This design was run with a modified .lib file in place of the original IHP SG13G2 PDK's. Gate delays, capacitances and power were changed (see the excerpt below), so these are not the results of the original IHP SG13G2. The PDK's .lef, .gds and wire RC files are unchanged.

[config.mk]
export PLATFORM = ihp-sg13g2
export DESIGN_NAME = gobang_key_ctrl
export DESIGN_NICKNAME = d
export VERILOG_FILES = /design/src/rtl/gobang_pkg.sv /design/src/rtl/gobang_key_ctrl_key_edge.sv /design/src/rtl/gobang_key_ctrl.sv
export SDC_FILE = /design/constraint.sdc
export NUM_CORES = 1
export LEC_CHECK = 0
export ABC_AREA = 1
export BUFFER_PORTS_ARGS = -buffer_cell sg13g2_buf_2
export CORE_MARGIN = 20
export CORE_UTILIZATION = 40
export CTS_CLUSTER_SIZE = 6
export DETAILED_ROUTE_END_ITERATION = 6
export GPL_TIMING_DRIVEN = 0
export LIB_FILES = /design/modified/sg13g2_stdcell_typ_1p20V_25C.lib
export MAX_ROUTING_LAYER = Metal4
export SYNTH_ARGS = -nofsm -noshare
export SYNTH_HDL_FRONTEND = slang
export SYNTH_SLANG_ARGS = --single-unit
[constraint.sdc]
create_clock -name clk -period 3.7 [get_ports clk]
set_input_delay 0.185 -clock clk [delete_from_list [all_inputs] [get_ports clk]]
set_output_delay 0.185 -clock clk [all_outputs]
set_load 0.05 [all_outputs]
[src/rtl/gobang_pkg.sv]
// Shared definitions for the gobang input front-end.
//   BOARD_N   : default board dimension (cells per side)
//   CUR_W     : width of a cursor coordinate
//   KEY_*     : bit index of each button in the packed key vectors
//   key_state_e : per-key press/auto-repeat state
package gobang_pkg;

    localparam int BOARD_N  = 15;
    localparam int CUR_W    = 4;
    localparam int NUM_KEYS = 5;

    localparam int KEY_UP    = 0;
    localparam int KEY_DOWN  = 1;
    localparam int KEY_LEFT  = 2;
    localparam int KEY_RIGHT = 3;
    localparam int KEY_OK    = 4;

    typedef enum logic [1:0] {
        IDLE,
        DELAY,
        REPEAT
    } key_state_e;

endpackage

[src/rtl/gobang_key_ctrl_key_edge.sv]
// key_edge: one button's path from raw pin to move pulse.
//   2-flop synchroniser -> debouncer (level db) -> press FSM with optional
//   auto-repeat.
// Ports:
//   clk, rst_n : clock, async active-low reset
//   key_raw    : raw button, asynchronous to clk, active high
//   pulse      : registered one-cycle pulse per accepted press / repeat
module key_edge
    import gobang_pkg::*;
#(
    parameter int DEB_CYCLES = 20,
    parameter int REP_DELAY  = 50,
    parameter int REP_RATE   = 10,
    parameter bit REPEAT_EN  = 1'b1
) (
    input  logic clk,
    input  logic rst_n,
    input  logic key_raw,
    output logic pulse
);

    localparam int DEB_W   = $clog2(DEB_CYCLES) + 1;
    localparam int TMR_MAX = (REP_DELAY > REP_RATE) ? REP_DELAY : REP_RATE;
    localparam int TMR_W   = $clog2(TMR_MAX) + 1;

    // Terminal counts: the counter value seen on the cycle the event fires.
    localparam logic [DEB_W-1:0] DEB_LAST  = DEB_W'(DEB_CYCLES - 1);
    localparam logic [TMR_W-1:0] DLY_LAST  = TMR_W'(REP_DELAY - 1);
    localparam logic [TMR_W-1:0] RATE_LAST = TMR_W'(REP_RATE - 1);

    logic [1:0]       sync_q, sync_d;
    logic             db_q, db_d;
    logic [DEB_W-1:0] deb_cnt_q, deb_cnt_d;
    key_state_e       state_q, state_d;
    logic [TMR_W-1:0] tmr_q, tmr_d;
    logic             pulse_q, pulse_d;

    // Synchroniser shift register: key_raw enters at bit 0.
    always_comb begin
        sync_d = {sync_q[0], key_raw};
    end

    // Debouncer: count consecutive cycles the synced level disagrees with db.
    always_comb begin
        db_d      = db_q;
        deb_cnt_d = '0;
        if (sync_q[1] != db_q) begin
            if (deb_cnt_q == DEB_LAST) begin
                db_d = ~db_q;
            end else begin
                deb_cnt_d = deb_cnt_q + 1'b1;
            end
        end
    end

    // Press FSM. A release (db low) always returns to IDLE silently.
    always_comb begin
        state_d = state_q;
        tmr_d   = '0;
        pulse_d = 1'b0;
        unique case (state_q)
            IDLE: begin
                if (db_q) begin
                    pulse_d = 1'b1;
                    state_d = DELAY;
                end
            end
            DELAY: begin
                if (!db_q) begin
                    state_d = IDLE;
                end else if (REPEAT_EN) begin
                    if (tmr_q == DLY_LAST) begin
                        pulse_d = 1'b1;
                        state_d = REPEAT;
                    end else begin
                        tmr_d = tmr_q + 1'b1;
                    end
                end
            end
            REPEAT: begin
                if (!db_q) begin
                    state_d = IDLE;
                end else if (tmr_q == RATE_LAST) begin
                    pulse_d = 1'b1;
                end else begin
                    tmr_d = tmr_q + 1'b1;
                end
            end
            default: state_d = IDLE;
        endcase
    end

    always_ff @(posedge clk or negedge rst_n) begin
        if (!rst_n) begin
            sync_q    <= '0;
            db_q      <= 1'b0;
            deb_cnt_q <= '0;
            state_q   <= IDLE;
            tmr_q     <= '0;
            pulse_q   <= 1'b0;
        end else begin
            sync_q    <= sync_d;
            db_q      <= db_d;
            deb_cnt_q <= deb_cnt_d;
            state_q   <= state_d;
            tmr_q     <= tmr_d;
            pulse_q   <= pulse_d;
        end
    end

    assign pulse = pulse_q;

endmodule

[src/rtl/gobang_key_ctrl.sv]
// gobang_key_ctrl: five buttons -> clamped board cursor + place strobe.
// Ports:
//   clk, rst_n           : clock, async active-low reset
//   key_up/down/left/right/ok : raw buttons (async, active high)
//   en                   : game accepting input; low discards all pulses
//   cur_x, cur_y         : cursor, 0..BOARD_N-1 (y = 0 is top row)
//   place                : one-cycle "put stone at (cur_x,cur_y)" strobe
module gobang_key_ctrl #(
    parameter int DEB_CYCLES = 20,
    parameter int REP_DELAY  = 50,
    parameter int REP_RATE   = 10,
    parameter int BOARD_N    = gobang_pkg::BOARD_N
) (
    input  logic                         clk,
    input  logic                         rst_n,
    input  logic                         key_up,
    input  logic                         key_down,
    input  logic                         key_left,
    input  logic                         key_right,
    input  logic                         key_ok,
    input  logic                         en,
    output logic [gobang_pkg::CUR_W-1:0] cur_x,
    output logic [gobang_pkg::CUR_W-1:0] cur_y,
    output logic                         place
);

    import gobang_pkg::*;

    localparam logic [CUR_W-1:0] MAX_POS = CUR_W'(BOARD_N - 1);
    localparam logic [CUR_W-1:0] CENTER  = CUR_W'(BOARD_N / 2);

    logic [NUM_KEYS-1:0] key_raw;
    logic [NUM_KEYS-1:0] key_pulse;
    logic [CUR_W-1:0]    cur_x_q, cur_x_d;
    logic [CUR_W-1:0]    cur_y_q, cur_y_d;

    assign key_raw = {key_ok, key_right, key_left, key_down, key_up};

    // ok never auto-repeats: holding it must place a single stone.
    for (genvar k = 0; k < NUM_KEYS; k++) begin : g_key
        key_edge #(
            .DEB_CYCLES (DEB_CYCLES),
            .REP_DELAY  (REP_DELAY),
            .REP_RATE   (REP_RATE),
            .REPEAT_EN  (k != KEY_OK)
        ) u_key_edge (
            .clk     (clk),
            .rst_n   (rst_n),
            .key_raw (key_raw[k]),
            .pulse   (key_pulse[k])
        );
    end

    // Fixed priority up > down > left > right; losing pulses are dropped.
    // A pulse at the board edge is consumed without moving.
    always_comb begin
        cur_x_d = cur_x_q;
        cur_y_d = cur_y_q;
        if (en) begin
            if (key_pulse[KEY_UP]) begin
                if (cur_y_q != '0) cur_y_d = cur_y_q - 1'b1;
            end else if (key_pulse[KEY_DOWN]) begin
                if (cur_y_q != MAX_POS) cur_y_d = cur_y_q + 1'b1;
            end else if (key_pulse[KEY_LEFT]) begin
                if (cur_x_q != '0) cur_x_d = cur_x_q - 1'b1;
            end else if (key_pulse[KEY_RIGHT]) begin
                if (cur_x_q != MAX_POS) cur_x_d = cur_x_q + 1'b1;
            end
        end
    end

    always_ff @(posedge clk or negedge rst_n) begin
        if (!rst_n) begin
            cur_x_q <= CENTER;
            cur_y_q <= CENTER;
        end else begin
            cur_x_q <= cur_x_d;
            cur_y_q <= cur_y_d;
        end
    end

    assign cur_x = cur_x_q;
    assign cur_y = cur_y_q;
    // The cursor register updates one edge after the pulse, so place always
    // reports the position before any coincident move.
    assign place = key_pulse[KEY_OK] & en;

endmodule

[ihp-sg13g2_excerpts/config.mk]
# Some lines of ihp-sg13g2/config.mk
# The design's config.mk overrides what is set with ?=.
export DONT_USE_CELLS += \
sg13g2_lgcp_1 \
sg13g2_sighold \
sg13g2_slgcp_1 \
sg13g2_dfrbp_2
export CORE_MARGIN ?= 17.5
export PLACE_DENSITY ?= 0.65
export MIN_ROUTING_LAYER    ?= Metal2
export MAX_ROUTING_LAYER    ?= Metal5
[ihp-sg13g2_excerpts/tech.lef]
# Some lines of ihp-sg13g2/lef/sg13g2_tech.lef
LAYER Metal2
  TYPE ROUTING ;
  DIRECTION VERTICAL ;
  PITCH 0.48 ;
  WIDTH 0.20 ;
END Metal2
LAYER Metal3
  TYPE ROUTING ;
  DIRECTION HORIZONTAL ;
  PITCH 0.42 ;
  WIDTH 0.20 ;
END Metal3
LAYER Metal4
  TYPE ROUTING ;
  DIRECTION VERTICAL ;
  PITCH 0.48 ;
  WIDTH 0.20 ;
END Metal4
LAYER Metal5
  TYPE ROUTING ;
  DIRECTION HORIZONTAL ;
  PITCH 0.42 ;
  WIDTH 0.20 ;
END Metal5
# Some lines of ihp-sg13g2/lef/sg13g2_stdcell.lef
SITE CoreSite
  CLASS CORE ;
  SIZE 0.48 BY 3.78 ;
END CoreSite
[ihp-sg13g2_excerpts/setRC.tcl]
# Some lines of ihp-sg13g2/setRC.tcl
# Resistance in kohm and capacitance in pF, per um of wire. Final timing uses extracted values instead.
set_layer_rc -layer Metal2 -resistance 2.53519E-03 -capacitance 1.69121E-04
set_layer_rc -layer Metal3 -resistance 1.54329E-03 -capacitance 1.82832E-04
set_layer_rc -layer Metal4 -resistance 6.31424E-04 -capacitance 1.66454E-04
set_layer_rc -layer Metal5 -resistance 6.84051E-04 -capacitance 8.57431E-05
set_wire_rc -signal -resistance 2.07259E-03 -capacitance 1.73072E-04
set_wire_rc -clock -resistance 2.48603E-03 -capacitance 1.44812E-04
[ihp-sg13g2_excerpts/modified/cells.lib]
/* modified .lib (not the original values) */
/* Excerpt of the modified library that the flow read. Cells: for some kinds of gate, the type with
   the most total area after synthesis of run 1. It also covers part of the worst setup path after
   synthesis of run 1. Some of that path's arcs have their delay table, with only the index points
   near the path's slews and loads. Of an arc's conditions, only those that set its delay on the
   path are kept. The other tables are samples, cut to their first index points. Other cells,
   attributes and tables are omitted. */
/* /design/modified/sg13g2_stdcell_typ_1p20V_25C.lib (modified) */
library (sg13g2_stdcell_typ_1p20V_25C) {
  delay_model : table_lookup;
  capacitive_load_unit (1,pf);
  leakage_power_unit : "1pW";
  time_unit : "1ns";
  voltage_unit : "1V";
  nom_voltage : 1.2;
  power_lut_template (POWER_7x7ds1) {
    variable_1 : input_transition_time;
    variable_2 : total_output_net_capacitance;
  }
  lu_table_template (TIMING_DELAY_7x7ds1) {
    variable_1 : input_net_transition;
    variable_2 : total_output_net_capacitance;
  }
  power_lut_template (passive_POWER_7x1ds1) {
    variable_1 : input_transition_time;
  }
  cell (sg13g2_a21oi_1) {
    area : 9.072;
    cell_leakage_power : 90.4368;
    pin (Y) {
      direction : "output";
      function : "!((A1*A2)+B1)";
    }
    pin (A1) {
      direction : "input";
      capacitance : 0.0029235;
    }
    pin (A2) {
      direction : "input";
      capacitance : 0.00295801;
    }
    pin (B1) {
      direction : "input";
      capacitance : 0.00279194;
    }
  }
  cell (sg13g2_a21oi_2) {
    area : 14.5152;
    pin (Y) {
      direction : "output";
      function : "!((A1*A2)+B1)";
      timing () {
        related_pin : "A1";
        timing_sense : negative_unate;
        timing_type : combinational;
        cell_fall (TIMING_DELAY_7x7ds1) {
          index_1 ("0.0966, 0.174");
          index_2 ("0.001, 0.0468");
          values ( \
            "0.0911252, 0.251194", \
            "0.115351, 0.303859" \
          );
        }
      }
    }
    pin (A1) {
      direction : "input";
      capacitance : 0.00563865;
    }
    pin (A2) {
      direction : "input";
      capacitance : 0.00589787;
    }
    pin (B1) {
      direction : "input";
      capacitance : 0.00547091;
    }
  }
  cell (sg13g2_and2_1) {
    area : 9.072;
    cell_leakage_power : 83.9421;
    pin (X) {
      direction : "output";
      function : "(A*B)";
      timing () {
        related_pin : "A";
        timing_sense : positive_unate;
        timing_type : combinational;
        cell_rise (TIMING_DELAY_7x7ds1) {
          index_1 ("0.0186, 0.0966, 0.174");
          index_2 ("0.001, 0.0234, 0.039");
          values ( \
            "0.108728, 0.221534, 0.293207", \
            "0.161519, 0.275922, 0.34747", \
            "0.196162, 0.31192, 0.383839" \
          );
        }
      }
    }
    pin (A) {
      direction : "input";
      capacitance : 0.00170352;
    }
    pin (B) {
      direction : "input";
      capacitance : 0.0016992;
    }
  }
  cell (sg13g2_buf_2) {
    area : 9.072;
    cell_leakage_power : 114.373;
    pin (X) {
      direction : "output";
      function : "A";
      timing () {
        related_pin : "A";
        timing_sense : positive_unate;
        timing_type : combinational;
        cell_rise (TIMING_DELAY_7x7ds1) {
          index_1 ("0.0186, 0.0966");
          index_2 ("0.001, 0.0468, 0.078");
          values ( \
            "0.0857845, 0.193089, 0.26005", \
            "0.143068, 0.252026, 0.318913" \
          );
        }
      }
    }
    pin (A) {
      direction : "input";
      capacitance : 0.00235733;
    }
  }
  cell (sg13g2_dfrbpq_1) {
    area : 48.9888;
    cell_leakage_power : 290.994;
    pin (Q) {
      direction : "output";
      function : "IQ";
      timing () {
        related_pin : "CLK";
        timing_sense : non_unate;
        timing_type : rising_edge;
        cell_rise (TIMING_DELAY_7x7ds1) {
          index_1 ("0.0186, 0.0966");
          index_2 ("0.039, 0.0648");
          values ( \
            "0.542988, 0.690321", \
            "0.621425, 0.768024" \
          );
        }
      }
    }
    pin (CLK) {
      direction : "input";
      capacitance : 0.00221574;
      internal_power () {
        rise_power (passive_POWER_7x1ds1) {
          index_1 ("0.0186, 0.0966, 0.174");
          values ( \
            "0.0119305, 0.0115133, 0.0115419" \
          );
        }
      }
    }
    pin (D) {
      direction : "input";
      capacitance : 0.0011357;
    }
    pin (RESET_B) {
      direction : "input";
      capacitance : 0.00406933;
    }
    ff (IQ,IQN) {
      clear : "RESET_B'";
      clocked_on : "CLK";
      next_state : "D";
    }
  }
  cell (sg13g2_inv_1) {
    area : 5.4432;
    cell_leakage_power : 32.1316;
    pin (Y) {
      direction : "output";
      function : "!(A)";
      timing () {
        related_pin : "A";
        timing_sense : negative_unate;
        timing_type : combinational;
        cell_rise (TIMING_DELAY_7x7ds1) {
          index_1 ("0.0186, 0.0966");
          index_2 ("0.001, 0.0234");
          values ( \
            "0.0392786, 0.162153", \
            "0.0760818, 0.243294" \
          );
        }
      }
    }
    pin (A) {
      direction : "input";
      capacitance : 0.00240866;
    }
  }
  cell (sg13g2_mux2_1) {
    area : 18.144;
    cell_leakage_power : 165.047;
    pin (X) {
      direction : "output";
      function : "(!S*A0)+(S*A1)";
      timing () {
        related_pin : "A0";
        timing_sense : positive_unate;
        timing_type : combinational;
        cell_rise (TIMING_DELAY_7x7ds1) {
          index_1 ("0.0186, 0.0966");
          index_2 ("0.001, 0.0234, 0.039");
          values ( \
            "0.1112, 0.2106, 0.27308", \
            "0.161187, 0.261055, 0.32367" \
          );
        }
      }
    }
    pin (A0) {
      direction : "input";
      capacitance : 0.00225225;
    }
    pin (A1) {
      direction : "input";
      capacitance : 0.00233653;
    }
    pin (S) {
      direction : "input";
      capacitance : 0.00409075;
    }
  }
  cell (sg13g2_nand2_1) {
    area : 7.2576;
    cell_leakage_power : 57.6844;
    pin (Y) {
      direction : "output";
      function : "!(A*B)";
      timing () {
        related_pin : "A";
        timing_sense : negative_unate;
        timing_type : combinational;
        cell_rise (TIMING_DELAY_7x7ds1) {
          index_1 ("0.0186, 0.0966, 0.174, 0.3294");
          index_2 ("0.001, 0.0234, 0.039");
          values ( \
            "0.0406652, 0.15548, 0.232872", \
            "0.078233, 0.231828, 0.311981", \
            "0.0969809, 0.292321, 0.382047", \
            "0.120529, 0.386076, 0.498724" \
          );
        }
      }
      internal_power () {
        related_pin : "B";
        rise_power (POWER_7x7ds1) {
          index_1 ("0.0186, 0.0966, 0.174");
          index_2 ("0.001, 0.0234");
          values ( \
            "0.00184142, 0.0019807", \
            "0.00169741, 0.0018522", \
            "0.00180724, 0.00179398" \
          );
        }
      }
    }
    pin (A) {
      direction : "input";
      capacitance : 0.00216445;
    }
    pin (B) {
      direction : "input";
      capacitance : 0.00223359;
    }
  }
  cell (sg13g2_nand3_1) {
    area : 9.072;
    pin (Y) {
      direction : "output";
      function : "!(A*B*C)";
      timing () {
        related_pin : "A";
        timing_sense : negative_unate;
        timing_type : combinational;
        cell_fall (TIMING_DELAY_7x7ds1) {
          index_1 ("0.0966, 0.174");
          index_2 ("0.001, 0.0234");
          values ( \
            "0.124263, 0.388575", \
            "0.153283, 0.451669" \
          );
        }
      }
    }
    pin (A) {
      direction : "input";
      capacitance : 0.00215983;
    }
    pin (B) {
      direction : "input";
      capacitance : 0.00225712;
    }
    pin (C) {
      direction : "input";
      capacitance : 0.00223438;
    }
  }
  cell (sg13g2_nor2_1) {
    area : 7.2576;
    cell_leakage_power : 36.4863;
    pin (Y) {
      direction : "output";
      function : "!(A+B)";
      internal_power () {
        related_pin : "B";
        rise_power (POWER_7x7ds1) {
          index_1 ("0.0186, 0.0966, 0.174");
          index_2 ("0.001, 0.0234");
          values ( \
            "0.00266232, 0.00316028", \
            "0.00256289, 0.00285839", \
            "0.00274655, 0.00283202" \
          );
        }
      }
    }
    pin (A) {
      direction : "input";
      capacitance : 0.00285824;
    }
    pin (B) {
      direction : "input";
      capacitance : 0.00274392;
    }
  }
  cell (sg13g2_nor2b_1) {
    area : 9.072;
    pin (Y) {
      direction : "output";
      function : "!(A+!B_N)";
      timing () {
        related_pin : "B_N";
        timing_sense : positive_unate;
        timing_type : combinational;
        cell_rise (TIMING_DELAY_7x7ds1) {
          index_1 ("0.3294, 0.6408, 1.263");
          index_2 ("0.001, 0.0234");
          values ( \
            "0.253833, 0.467211", \
            "0.321482, 0.539883", \
            "0.414789, 0.643061" \
          );
        }
      }
    }
    pin (A) {
      direction : "input";
      capacitance : 0.00274807;
    }
    pin (B_N) {
      direction : "input";
      capacitance : 0.00212997;
    }
  }
  cell (sg13g2_o21ai_1) {
    area : 9.072;
    cell_leakage_power : 79.7832;
    pin (Y) {
      direction : "output";
      function : "!((A1+A2)*B1)";
      timing () {
        related_pin : "A1";
        timing_sense : negative_unate;
        timing_type : combinational;
        cell_rise (TIMING_DELAY_7x7ds1) {
          index_1 ("0.0186, 0.0966, 0.174");
          index_2 ("0.001, 0.0234, 0.039");
          values ( \
            "0.116304, 0.389111, 0.575912", \
            "0.165906, 0.445496, 0.632789", \
            "0.198158, 0.493751, 0.68173" \
          );
        }
      }
    }
    pin (A1) {
      direction : "input";
      capacitance : 0.00256238;
    }
    pin (A2) {
      direction : "input";
      capacitance : 0.00253886;
    }
    pin (B1) {
      direction : "input";
      capacitance : 0.00243932;
    }
  }
  cell (sg13g2_xnor2_1) {
    area : 14.5152;
    cell_leakage_power : 159.709;
    pin (Y) {
      direction : "output";
      function : "!(A^B)";
      timing () {
        related_pin : "B";
        timing_sense : positive_unate;
        timing_type : combinational;
        when : "A";
        cell_fall (TIMING_DELAY_7x7ds1) {
          index_1 ("0.0186, 0.0966, 0.174");
          index_2 ("0.001, 0.0234");
          values ( \
            "0.138844, 0.314957", \
            "0.200639, 0.381409", \
            "0.240764, 0.423766" \
          );
        }
      }
    }
    pin (A) {
      direction : "input";
      capacitance : 0.00562179;
    }
    pin (B) {
      direction : "input";
      capacitance : 0.00508831;
    }
  }
}
Results with the modified .lib:
==> Use of the excerpt's cells after synthesis of run 1 <==
{ "synth_cells_by_type": {"columns": ["lib_cell", "n", "total_area_um2"], "rows": [
  ["dfrbpq_1", 95, 4653.9],
  ["nor2_1", 76, 551.6],
  ["nand2_1", 48, 348.4],
  ["a21oi_1", 31, 281.2],
  ["inv_1", 50, 272.2],
  ["nand3_1", 20, 181.4],
  ["xnor2_1", 11, 159.7],
  ["nor2b_1", 11, 99.8],
  ["o21ai_1", 9, 81.6],
  ["a21oi_2", 5, 72.6],
  ["and2_1", 8, 72.6],
  ["mux2_1", 1, 18.1],
  ["buf_2", 1, 9.1],
  ["other types (15)", 113, 1226.4],
  ["all cells", 479, 8028.6]
]} }

==> Worst setup path after synthesis of run 1, arc by arc <==
Ideal clock, no wire load.
{ "synth_launch": {"kind": "reg-to-reg", "launch_clk_at_ns": 0.0000} }
{ "synth_path_arcs": {"columns": ["lib_cell", "arc", "edges", "input_slew_ns", "load_pF", "arc_delay_ns", "t_out_ns"], "rows": [
  ["dfrbpq_1", "CLK -> Q", "rise -> rise", 0.0000, 0.0578, 0.6319, 0.6319],
  ["nor2b_1", "B_N -> Y", "rise -> rise", 0.4942, 0.0050, 0.3282, 0.9601],
  ["nand3_1", "A -> Y", "rise -> fall", 0.1405, 0.0021, 0.1551, 1.1152],
  ["nand2_1", "A -> Y", "fall -> rise", 0.1498, 0.0056, 0.1284, 1.2436],
  ["a21oi_2", "A1 -> Y", "rise -> fall", 0.1025, 0.0219, 0.1669, 1.4105],
  ["xnor2_1", "B -> Y", "fall -> fall", 0.1318, 0.0011, 0.2200, 1.6306]
]} }
{ "synth_capture": {"t_arrival_ns": 1.6306, "required_ns": 3.3685, "path_slack_ns": 1.7379} }

Results with the modified .lib:
==> metrics.md, run 1 <==
| Metric | Value |
|---|---|
| Metal4 WL | 118 microns |
| Top cells by count, synth | 95 x dfrbpq_1, 76 x nor2_1, 50 x inv_1 |
| Vias per cell | 5.97 |
| Initial Util | 41.8% |
| Vert. Die Dim | 182 microns |
| WL per Instance | 20.0 microns |
| IO Port Bufs | 16 |
| R2r setup slk | 1.79 ns |
| Hold WS | 0.283 ns |
| Dpl cell area | 8300 sq um |
| VDD IR max | 3.04 mV |
| Fin Setup TNS | 0 ns |
| Post-CTS resize count | 0 |
| Worst Setup Path Type | reg -> reg |
| Critical path depth | 4 |
| I/O Pins | 17 |
| CTS Buf Count | 17 |
| Max-fanout violation count | 1 |
| Die width | 182 microns |
| Crit Reg-Reg Endpoint | cur_x[0] |
| Top FF cell, synth | dfrbpq_1 |
| Final Setup Violations | 0 |
| Critical Path RT | 3.82 ns |
| Period utilization | 51.6% |
| Avg Synthesized Cell Area | 16.8 sq um |
| Routed Metal3 length | 4420 microns |
| Max FO, Critical Path | 7 |
| CTS Sinks | 95 |
| N_taps | 0 |
| Slowest cell on crit path | dfrbpq_1 |
| Post-layout net count | 544 |
| FF+latch count, synth | 95 |
| CP arrival | 2.03 ns |
| Slowest stage delay, CP | 0.51 ns |
| Buffers & Inverters on Critical Path | 0 |
| Hold-fix buffers, CTS | 5 |
| Most common cell in the netlist | dfrbpq_1 |
| Antenna Nets Post-Route | 0 |
| Syn nets | 487 |
| Psw | 0.000291 W |
| Combinational power share | 1.6% |
| CTS H-tree depth | 4 |
| Fin area | 9140 sq um |
| Total Routing Usage GR | 6.39% |
| Synth-to-Final Area Change | 13.8% |
| Post-synthesis sequential area ratio | 58.0% |
| Internal power | 0.00207 W |
| DP HPWL | 8040 microns |
| Top-area cell type share of the netlist area | 58.0% |
| N_diodes | 0 |
| Die ar. | 33000 sq um |
| Row count | 36 |
| Cell taking the most area after synthesis | dfrbpq_1 |
| Slew Viols, Final | 0 |
| Placer Congestion | 0.576 |
| Outcome | complete, but fails checks |
| Yosys warning count | 1 |
| Core area | 19200 sq um |
| Drc violations | 0 |
| Clock Skews | 0.00597 ns |
| Critical path, cell by cell | nor2_1 > nand3_1 > a21oi_2 > xnor2_1 |
| CP endpoint kind | register |
| Post-CTS Setup Bufs | 0 |
| HP Class | in -> reg |
| Max Freq | 0.524 GHz |
| Metal2 wire length | 6180 microns |
| GRT Residual Overflow | 0 |
| Dominant cells by area after synthesis | dfrbpq_1 58%, nor2_1 6.9%, nor3_1 4.7% |
| Fill cells | 1092 |
| CTS tree | done |
| CP top delay family | flip-flops |
| Cell Area, Synth | 8030 sq um |
| Reg2Reg Depth | 4 |
| Leakage | 306 nW |
| Worst Setup SP | g_key[0].u_key_edge.pulse |
| RSZ-0062 raised after global routing | false |
| Vias in the first global route | 3261 |
| PwrDens | 259 nW/um^2 |
| Failing checks | max-fanout violations |
| Period minus WS final | 1.91 ns |
| Switching share of total power | 12.3% |
| Share of layout cells above drive strength 1 | 15.5% |
| Headroom to the max-slew limit | 82.8% |
| DR pass1 iterations | 4 |
| Reg2reg start | g_key[0].u_key_edge.pulse |
| Pin count of the biggest net entering global routing | 17 |
| Final Hold Vio Count | 0 |
| Sequential share of power | 63.8% |
| Netlist cell types | 28 |
| Max-cap violation count | 0 |
| Vias | 3194 |
| Worst Setup EP | cur_x[0] |
| Longest Clk Path Bufs | 2 |
| Initial antenna violation count | 0 |
| Clock root buffer | buf_8 |
| Post-Synthesis Cells | 479 |
| Clock power frac | 34.6% |
| Worst-path clk slew | 0.05 ns |
| Initial DRC count | 146 |
| Worst-Margin Slew | 0.431 ns |
| WL final | 10700 microns |
| Worst-Skew Late Latency | 0.46 ns |
| First-pass GRT wire length | 18100 microns |
| Startpoint types | register |
logic make-up after synthesis:
| kind of cell | after synthesis | share of synthesized area (%) |
|---|---|---|
| AOI/OAI and AO/OA | 51 | 6.30 |
| xor gates and xnor gates | 19 | 3.44 |
| buffers and inverters | 60 | 4.50 |
| DFF | 95 | 58.0 |
| muxes | 1 | 0.226 |
| and+or+nand+nor | 253 | 27.6 |
how the worst min path moves through the flow:
stage                         from                            end  cells after the start
final                           en                       cur_y[0]                      4
after global routing            en                       cur_y[0]                      4
after CTS                       en                       cur_y[0]                      4
after detailed placement    key_up  g_key[0].u_key_edge.sync_q[0]                      1
after global placement    key_down  g_key[1].u_key_edge.sync_q[0]                      1
after floorplan             key_up  g_key[0].u_key_edge.sync_q[0]                      0
stage by stage:
step                      instances  util, %  total power, W  setup slack (ns)
after detailed placement        512     43.2         0.00157              1.82
after floorplan                 479        -         0.00155              1.74
after global routing            535     47.6         0.00242              1.55
after CTS                       535     47.6         0.00238              1.76
final                           535     47.6         0.00237              1.79
after global placement          495     42.6         0.00157              1.26
sequential cells by signal, indices dropped and copies added, names as in the netlist:
signal and flops:
cur_y 4, g_key.u_key_edge.tmr_q 28, g_key.u_key_edge.sync_q 10, g_key.u_key_edge.deb_cnt_q 30, cur_x 4, g_key.u_key_edge.pulse 5
g_key.u_key_edge.db_q 5, g_key.u_key_edge.state_q 9
cells in the final DEF (no fill, tap or decap), drive strengths merged:
master,count
a21oi,36
and3,3
xor2,8
nor4,1
a21o,3
nor2b,19
nor3,51
buf,53
nand3,20
a22oi,3
mux2,1
xnor2,11
nand2,59
inv,58
and2,8
dlygate4sd3,5
dfrbpq,95
nand2b,10
o21ai,9
nor2,82
power by group through the flow:
stage          combinational [W]  clock (W)  sequential [W]
2_1_floorplan          0.0000151          0         0.00153
4_1_cts                0.0000388   0.000834         0.00151
5_1_grt                0.0000428   0.000870         0.00151
6_report               0.0000380   0.000818         0.00151
3_3_place_gp           0.0000304          0         0.00154
3_5_place_dp           0.0000358          0         0.00153
worst register-to-register path, stage by stage, from the launching register on:
cell	delay (ns)
dfrbpq_1	0.51
nor2_1	0.25
nand3_1	0.26
a21oi_2	0.28
xnor2_1	0.28
final cells by class:
class	count	area, sq um	share of cell area, %
clock buffer	18	758	8.30
timing repair buffer	38	350	3.83
multi-input combinational	324	3010	33.0
inverter	58	345	3.77
buffer	2	16.3	0.179
sequential	95	4650	50.9
per-layer routing:
metal,global-route usage (%),share of wire [%]
Metal2,12.0,58
Metal3,6.96,41
Metal4,0,1.1
Metal5,-,0
No activity file was read; power rests on OpenSTA's default activity.
==> run 2: changes to the inputs <==
==> constraint.sdc (replaced) <==
create_clock -name clk -period 1.75 [get_ports clk]
set_input_delay 0.0875 -clock clk [delete_from_list [all_inputs] [get_ports clk]]
set_output_delay 0.0875 -clock clk [all_outputs]
set_load 0.05 [all_outputs]
Results with the modified .lib:
==> metrics.md, run 2 (same netlist as run 1, synthesis figures left out) <==
| Metric | Value |
|---|---|
| Placer Congestion | 0.575 (-0.17%) |
| Clock Skews | 0.00758 ns (+0.00161 ns) |
| CP endpoint kind | register |
| DR pass1 iterations | 4 (unchanged) |
| Top Registers | g_key.u_key_edge.deb_cnt_q (30), g_key.u_key_edge.tmr_q (28), g_key.u_key_edge.sync_q (10) |
| Max-cap violation count | 0 (unchanged) |
| N_taps | 0 (unchanged) |
| Critical Path RT | 1.89 ns (-1.93 ns) |
| Worst-Skew Late Latency | 0.46 ns (about the same) |
| Vias per cell | 5.67 (-5.1%) |
| Hold Path Depth | 4 (unchanged) |
| Fin area | 9750 sq um (+6.7%) |
| Pre-CTS setup slack | -0.138 ns (-1.95 ns) |
| Fin Setup TNS | -0.0771 ns (-0.0771 ns) |
| IO Port Bufs | 16 (unchanged) |
| Vert. Die Dim | 182 microns (unchanged) |
| Metal4 Use GR | 0% (unchanged) |
| Period minus WS final | 1.80 ns (-0.106 ns) |
| Final core occ | 50.8% (+3.2 points) |
| DP HPWL | 8120 microns (+1.0%) |
| Most used routing layer | Metal2 |
| Final Setup Violations | 3 (+3) |
| Drc violations | 0 (unchanged) |
| First-pass GRT wire length | 18700 microns (+3.3%) |
| WL final | 11800 microns (+10%) |
| Max-fanout violation count | 1 (unchanged) |
| Final cell count without fillers | 583 (+9.0%) |
| Core area | 19200 sq um (unchanged) |
| Pin count of the biggest net entering global routing | 17 (unchanged) |
| VDD IR max | 6.95 mV (+130%) |
| N_diodes | 0 (unchanged) |
| Share of layout cells above drive strength 1 | 27.8% (+12 points) |
| Die width | 182 microns (unchanged) |
| Max reg flops | 30 (unchanged) |
| CTS Buf Count | 17 (unchanged) |
| GRT Residual Overflow | 0 (unchanged) |
| Startpoint types | register |
| Failing checks | max-fanout violations, negative setup slack |
| Total Routing Usage GR | 6.65% (+0.26 points) |
| Metal3 usage | 6.94% (-0.021 points) |
| Initial Util | 41.8% (unchanged) |
| Dpl cell area | 8320 sq um (+0.26%) |
| Fill cells | 1065 (-2.5%) |
| Worst-path clk slew | 0.05 ns (about the same) |
| CP arrival | 1.95 ns (-0.08 ns) |
| HP Class | in -> reg |
| Outcome | complete, but fails checks |
| Metal2 Resource Use GR | 12.9% (+0.88 points) |
| Top reg by flops | g_key.u_key_edge.deb_cnt_q |
| Reg2Reg Depth | 5 (+1) |
| Slew Viols, Final | 0 (unchanged) |
| Leakage | 295 nW (-3.4%) |
| Longest Clk Path Bufs | 2 (unchanged) |
| CTS tree | done |
| Commonest non-fill, non-tap cell in the layout | dfrbpq_1 |
| I/O Pins | 17 (unchanged) |
| Row count | 36 (unchanged) |
| Period utilization | 103% (+51 points) |
| Initial DRC count | 164 (+12%) |
| Vias | 3303 (+3.4%) |
| Setup WS post-layout | -0.0534 ns (-1.84 ns) |
| Max FO, Critical Path | 7 (unchanged) |
| WL per Instance | 20.3 microns (+1.2%) |
| RSZ-0062 raised after global routing | true |
| PwrDens | 524 nW/um^2 (+100%) |
| Synth-to-Final Area Change | 21.4% |
| Initial antenna violation count | 0 (unchanged) |
| Clock root buffer | buf_8 |
| Worst-Margin Slew | 0.312 ns (-0.120 ns) |
| CTS Sinks | 95 (unchanged) |
| Headroom to the max-slew limit | 87.6% (+4.8 points) |
| Final Hold Vio Count | 0 (unchanged) |
| Placed Cells | 513 (+0.20%) |
| Vias in the first global route | 3271 (+0.31%) |
| Post-layout net count | 579 (+6.4%) |
| Worst Setup Path Type | reg -> reg |
| Max Freq | 0.555 GHz (+5.9%) |
| Most frequent cells in the layout | 70 x dfrbpq_1, 65 x nor2_1, 63 x buf_1 |
| Die ar. | 33000 sq um (unchanged) |
| Antenna Nets Post-Route | 0 (unchanged) |
| CTS H-tree depth | 4 (unchanged) |
-- run 2: changes by cell type in the layout (fill, tap and decap cells not counted), moves of 7 or more --
| cell | previous run | this run |
|---|---|---|
| nor2_1 | 76 | 65 |
| nor2b_2 | 8 | 15 |
| nand2_1 | 48 | 35 |
| dfrbpq_1 | 95 | 70 |
| buf_1 | 18 | 63 |
| inv_1 | 50 | 42 |
| nand2_2 | 11 | 24 |
| nor2b_1 | 11 | 4 |
| nor2_2 | 6 | 17 |
| dfrbpq_2 | 0 | 25 |
-- run 2: metal layers --
metal	up-vias	wire, microns
Metal1	1822	-
Metal2	1441	7050
Metal4	0	185
Metal3	40	4590
Metal5	-	0
-- run 2: worst max-delay path: stages (launching register included) --
cell	delay, ns
dfrbpq_2	0.45
buf_2	0.18
nor2_2	0.12
nand3_1	0.20
a21oi_2	0.27
xnor2_1	0.27
-- run 2: timing repair --
| action | in CTS | in global routing |
|---|---|---|
| hold buffers | 5 | 0 |
| endpoints found under the hold margin | 5 | 0 |
| setup endpoints to repair | 21 | 45 |
| setup buffers | 8 | 26 |
| pin swaps | 6 | 18 |
| resized for setup | 12 | 62 |
-- run 2: final timing paths --
path / end / from / slack [ns]
worst min register to register: g_key[1].u_key_edge.sync_q[1] / g_key[1].u_key_edge.sync_q[0] / 0.41
worst max register to register: cur_x[0] / g_key[0].u_key_edge.pulse / -0.05
max in group asynchronous: g_key[3].u_key_edge.db_q / rst_n / 0.54
worst min-delay path: cur_x[0] / en / 0.20
worst max-delay path: cur_x[0] / g_key[0].u_key_edge.pulse / -0.05
min in group asynchronous: g_key[3].u_key_edge.tmr_q[6] / rst_n / 0.36
-- run 2: area by class of cell --
| class | count | area (sq um) | share of cell area, % |
|---|---|---|---|
| flip-flops and latches | 95 | 4700 | 48.2 |
| multi-input cells | 324 | 3200 | 32.9 |
| clock buffers | 31 | 853 | 8.75 |
| repair buffers | 73 | 610 | 6.25 |
| inverters | 58 | 367 | 3.76 |
| plain buffers | 2 | 16.3 | 0.168 |
-- run 2: per-stage QoR --
| step | total power, W | hold slack, ns |
|---|---|---|
| floorplan | 0.00327 | 0.154 |
| global placement | 0.00331 | 0.251 |
| detailed placement | 0.00331 | 0.251 |
| CTS | 0.00515 | 0.199 |
| global route | 0.00524 | 0.198 |
| finish | 0.00511 | 0.200 |
-- run 2: report_power, final --
part           internal (W)  switching, W
registers           0.00318     0.0000125
clock network       0.00124      0.000586
logic             0.0000327     0.0000488
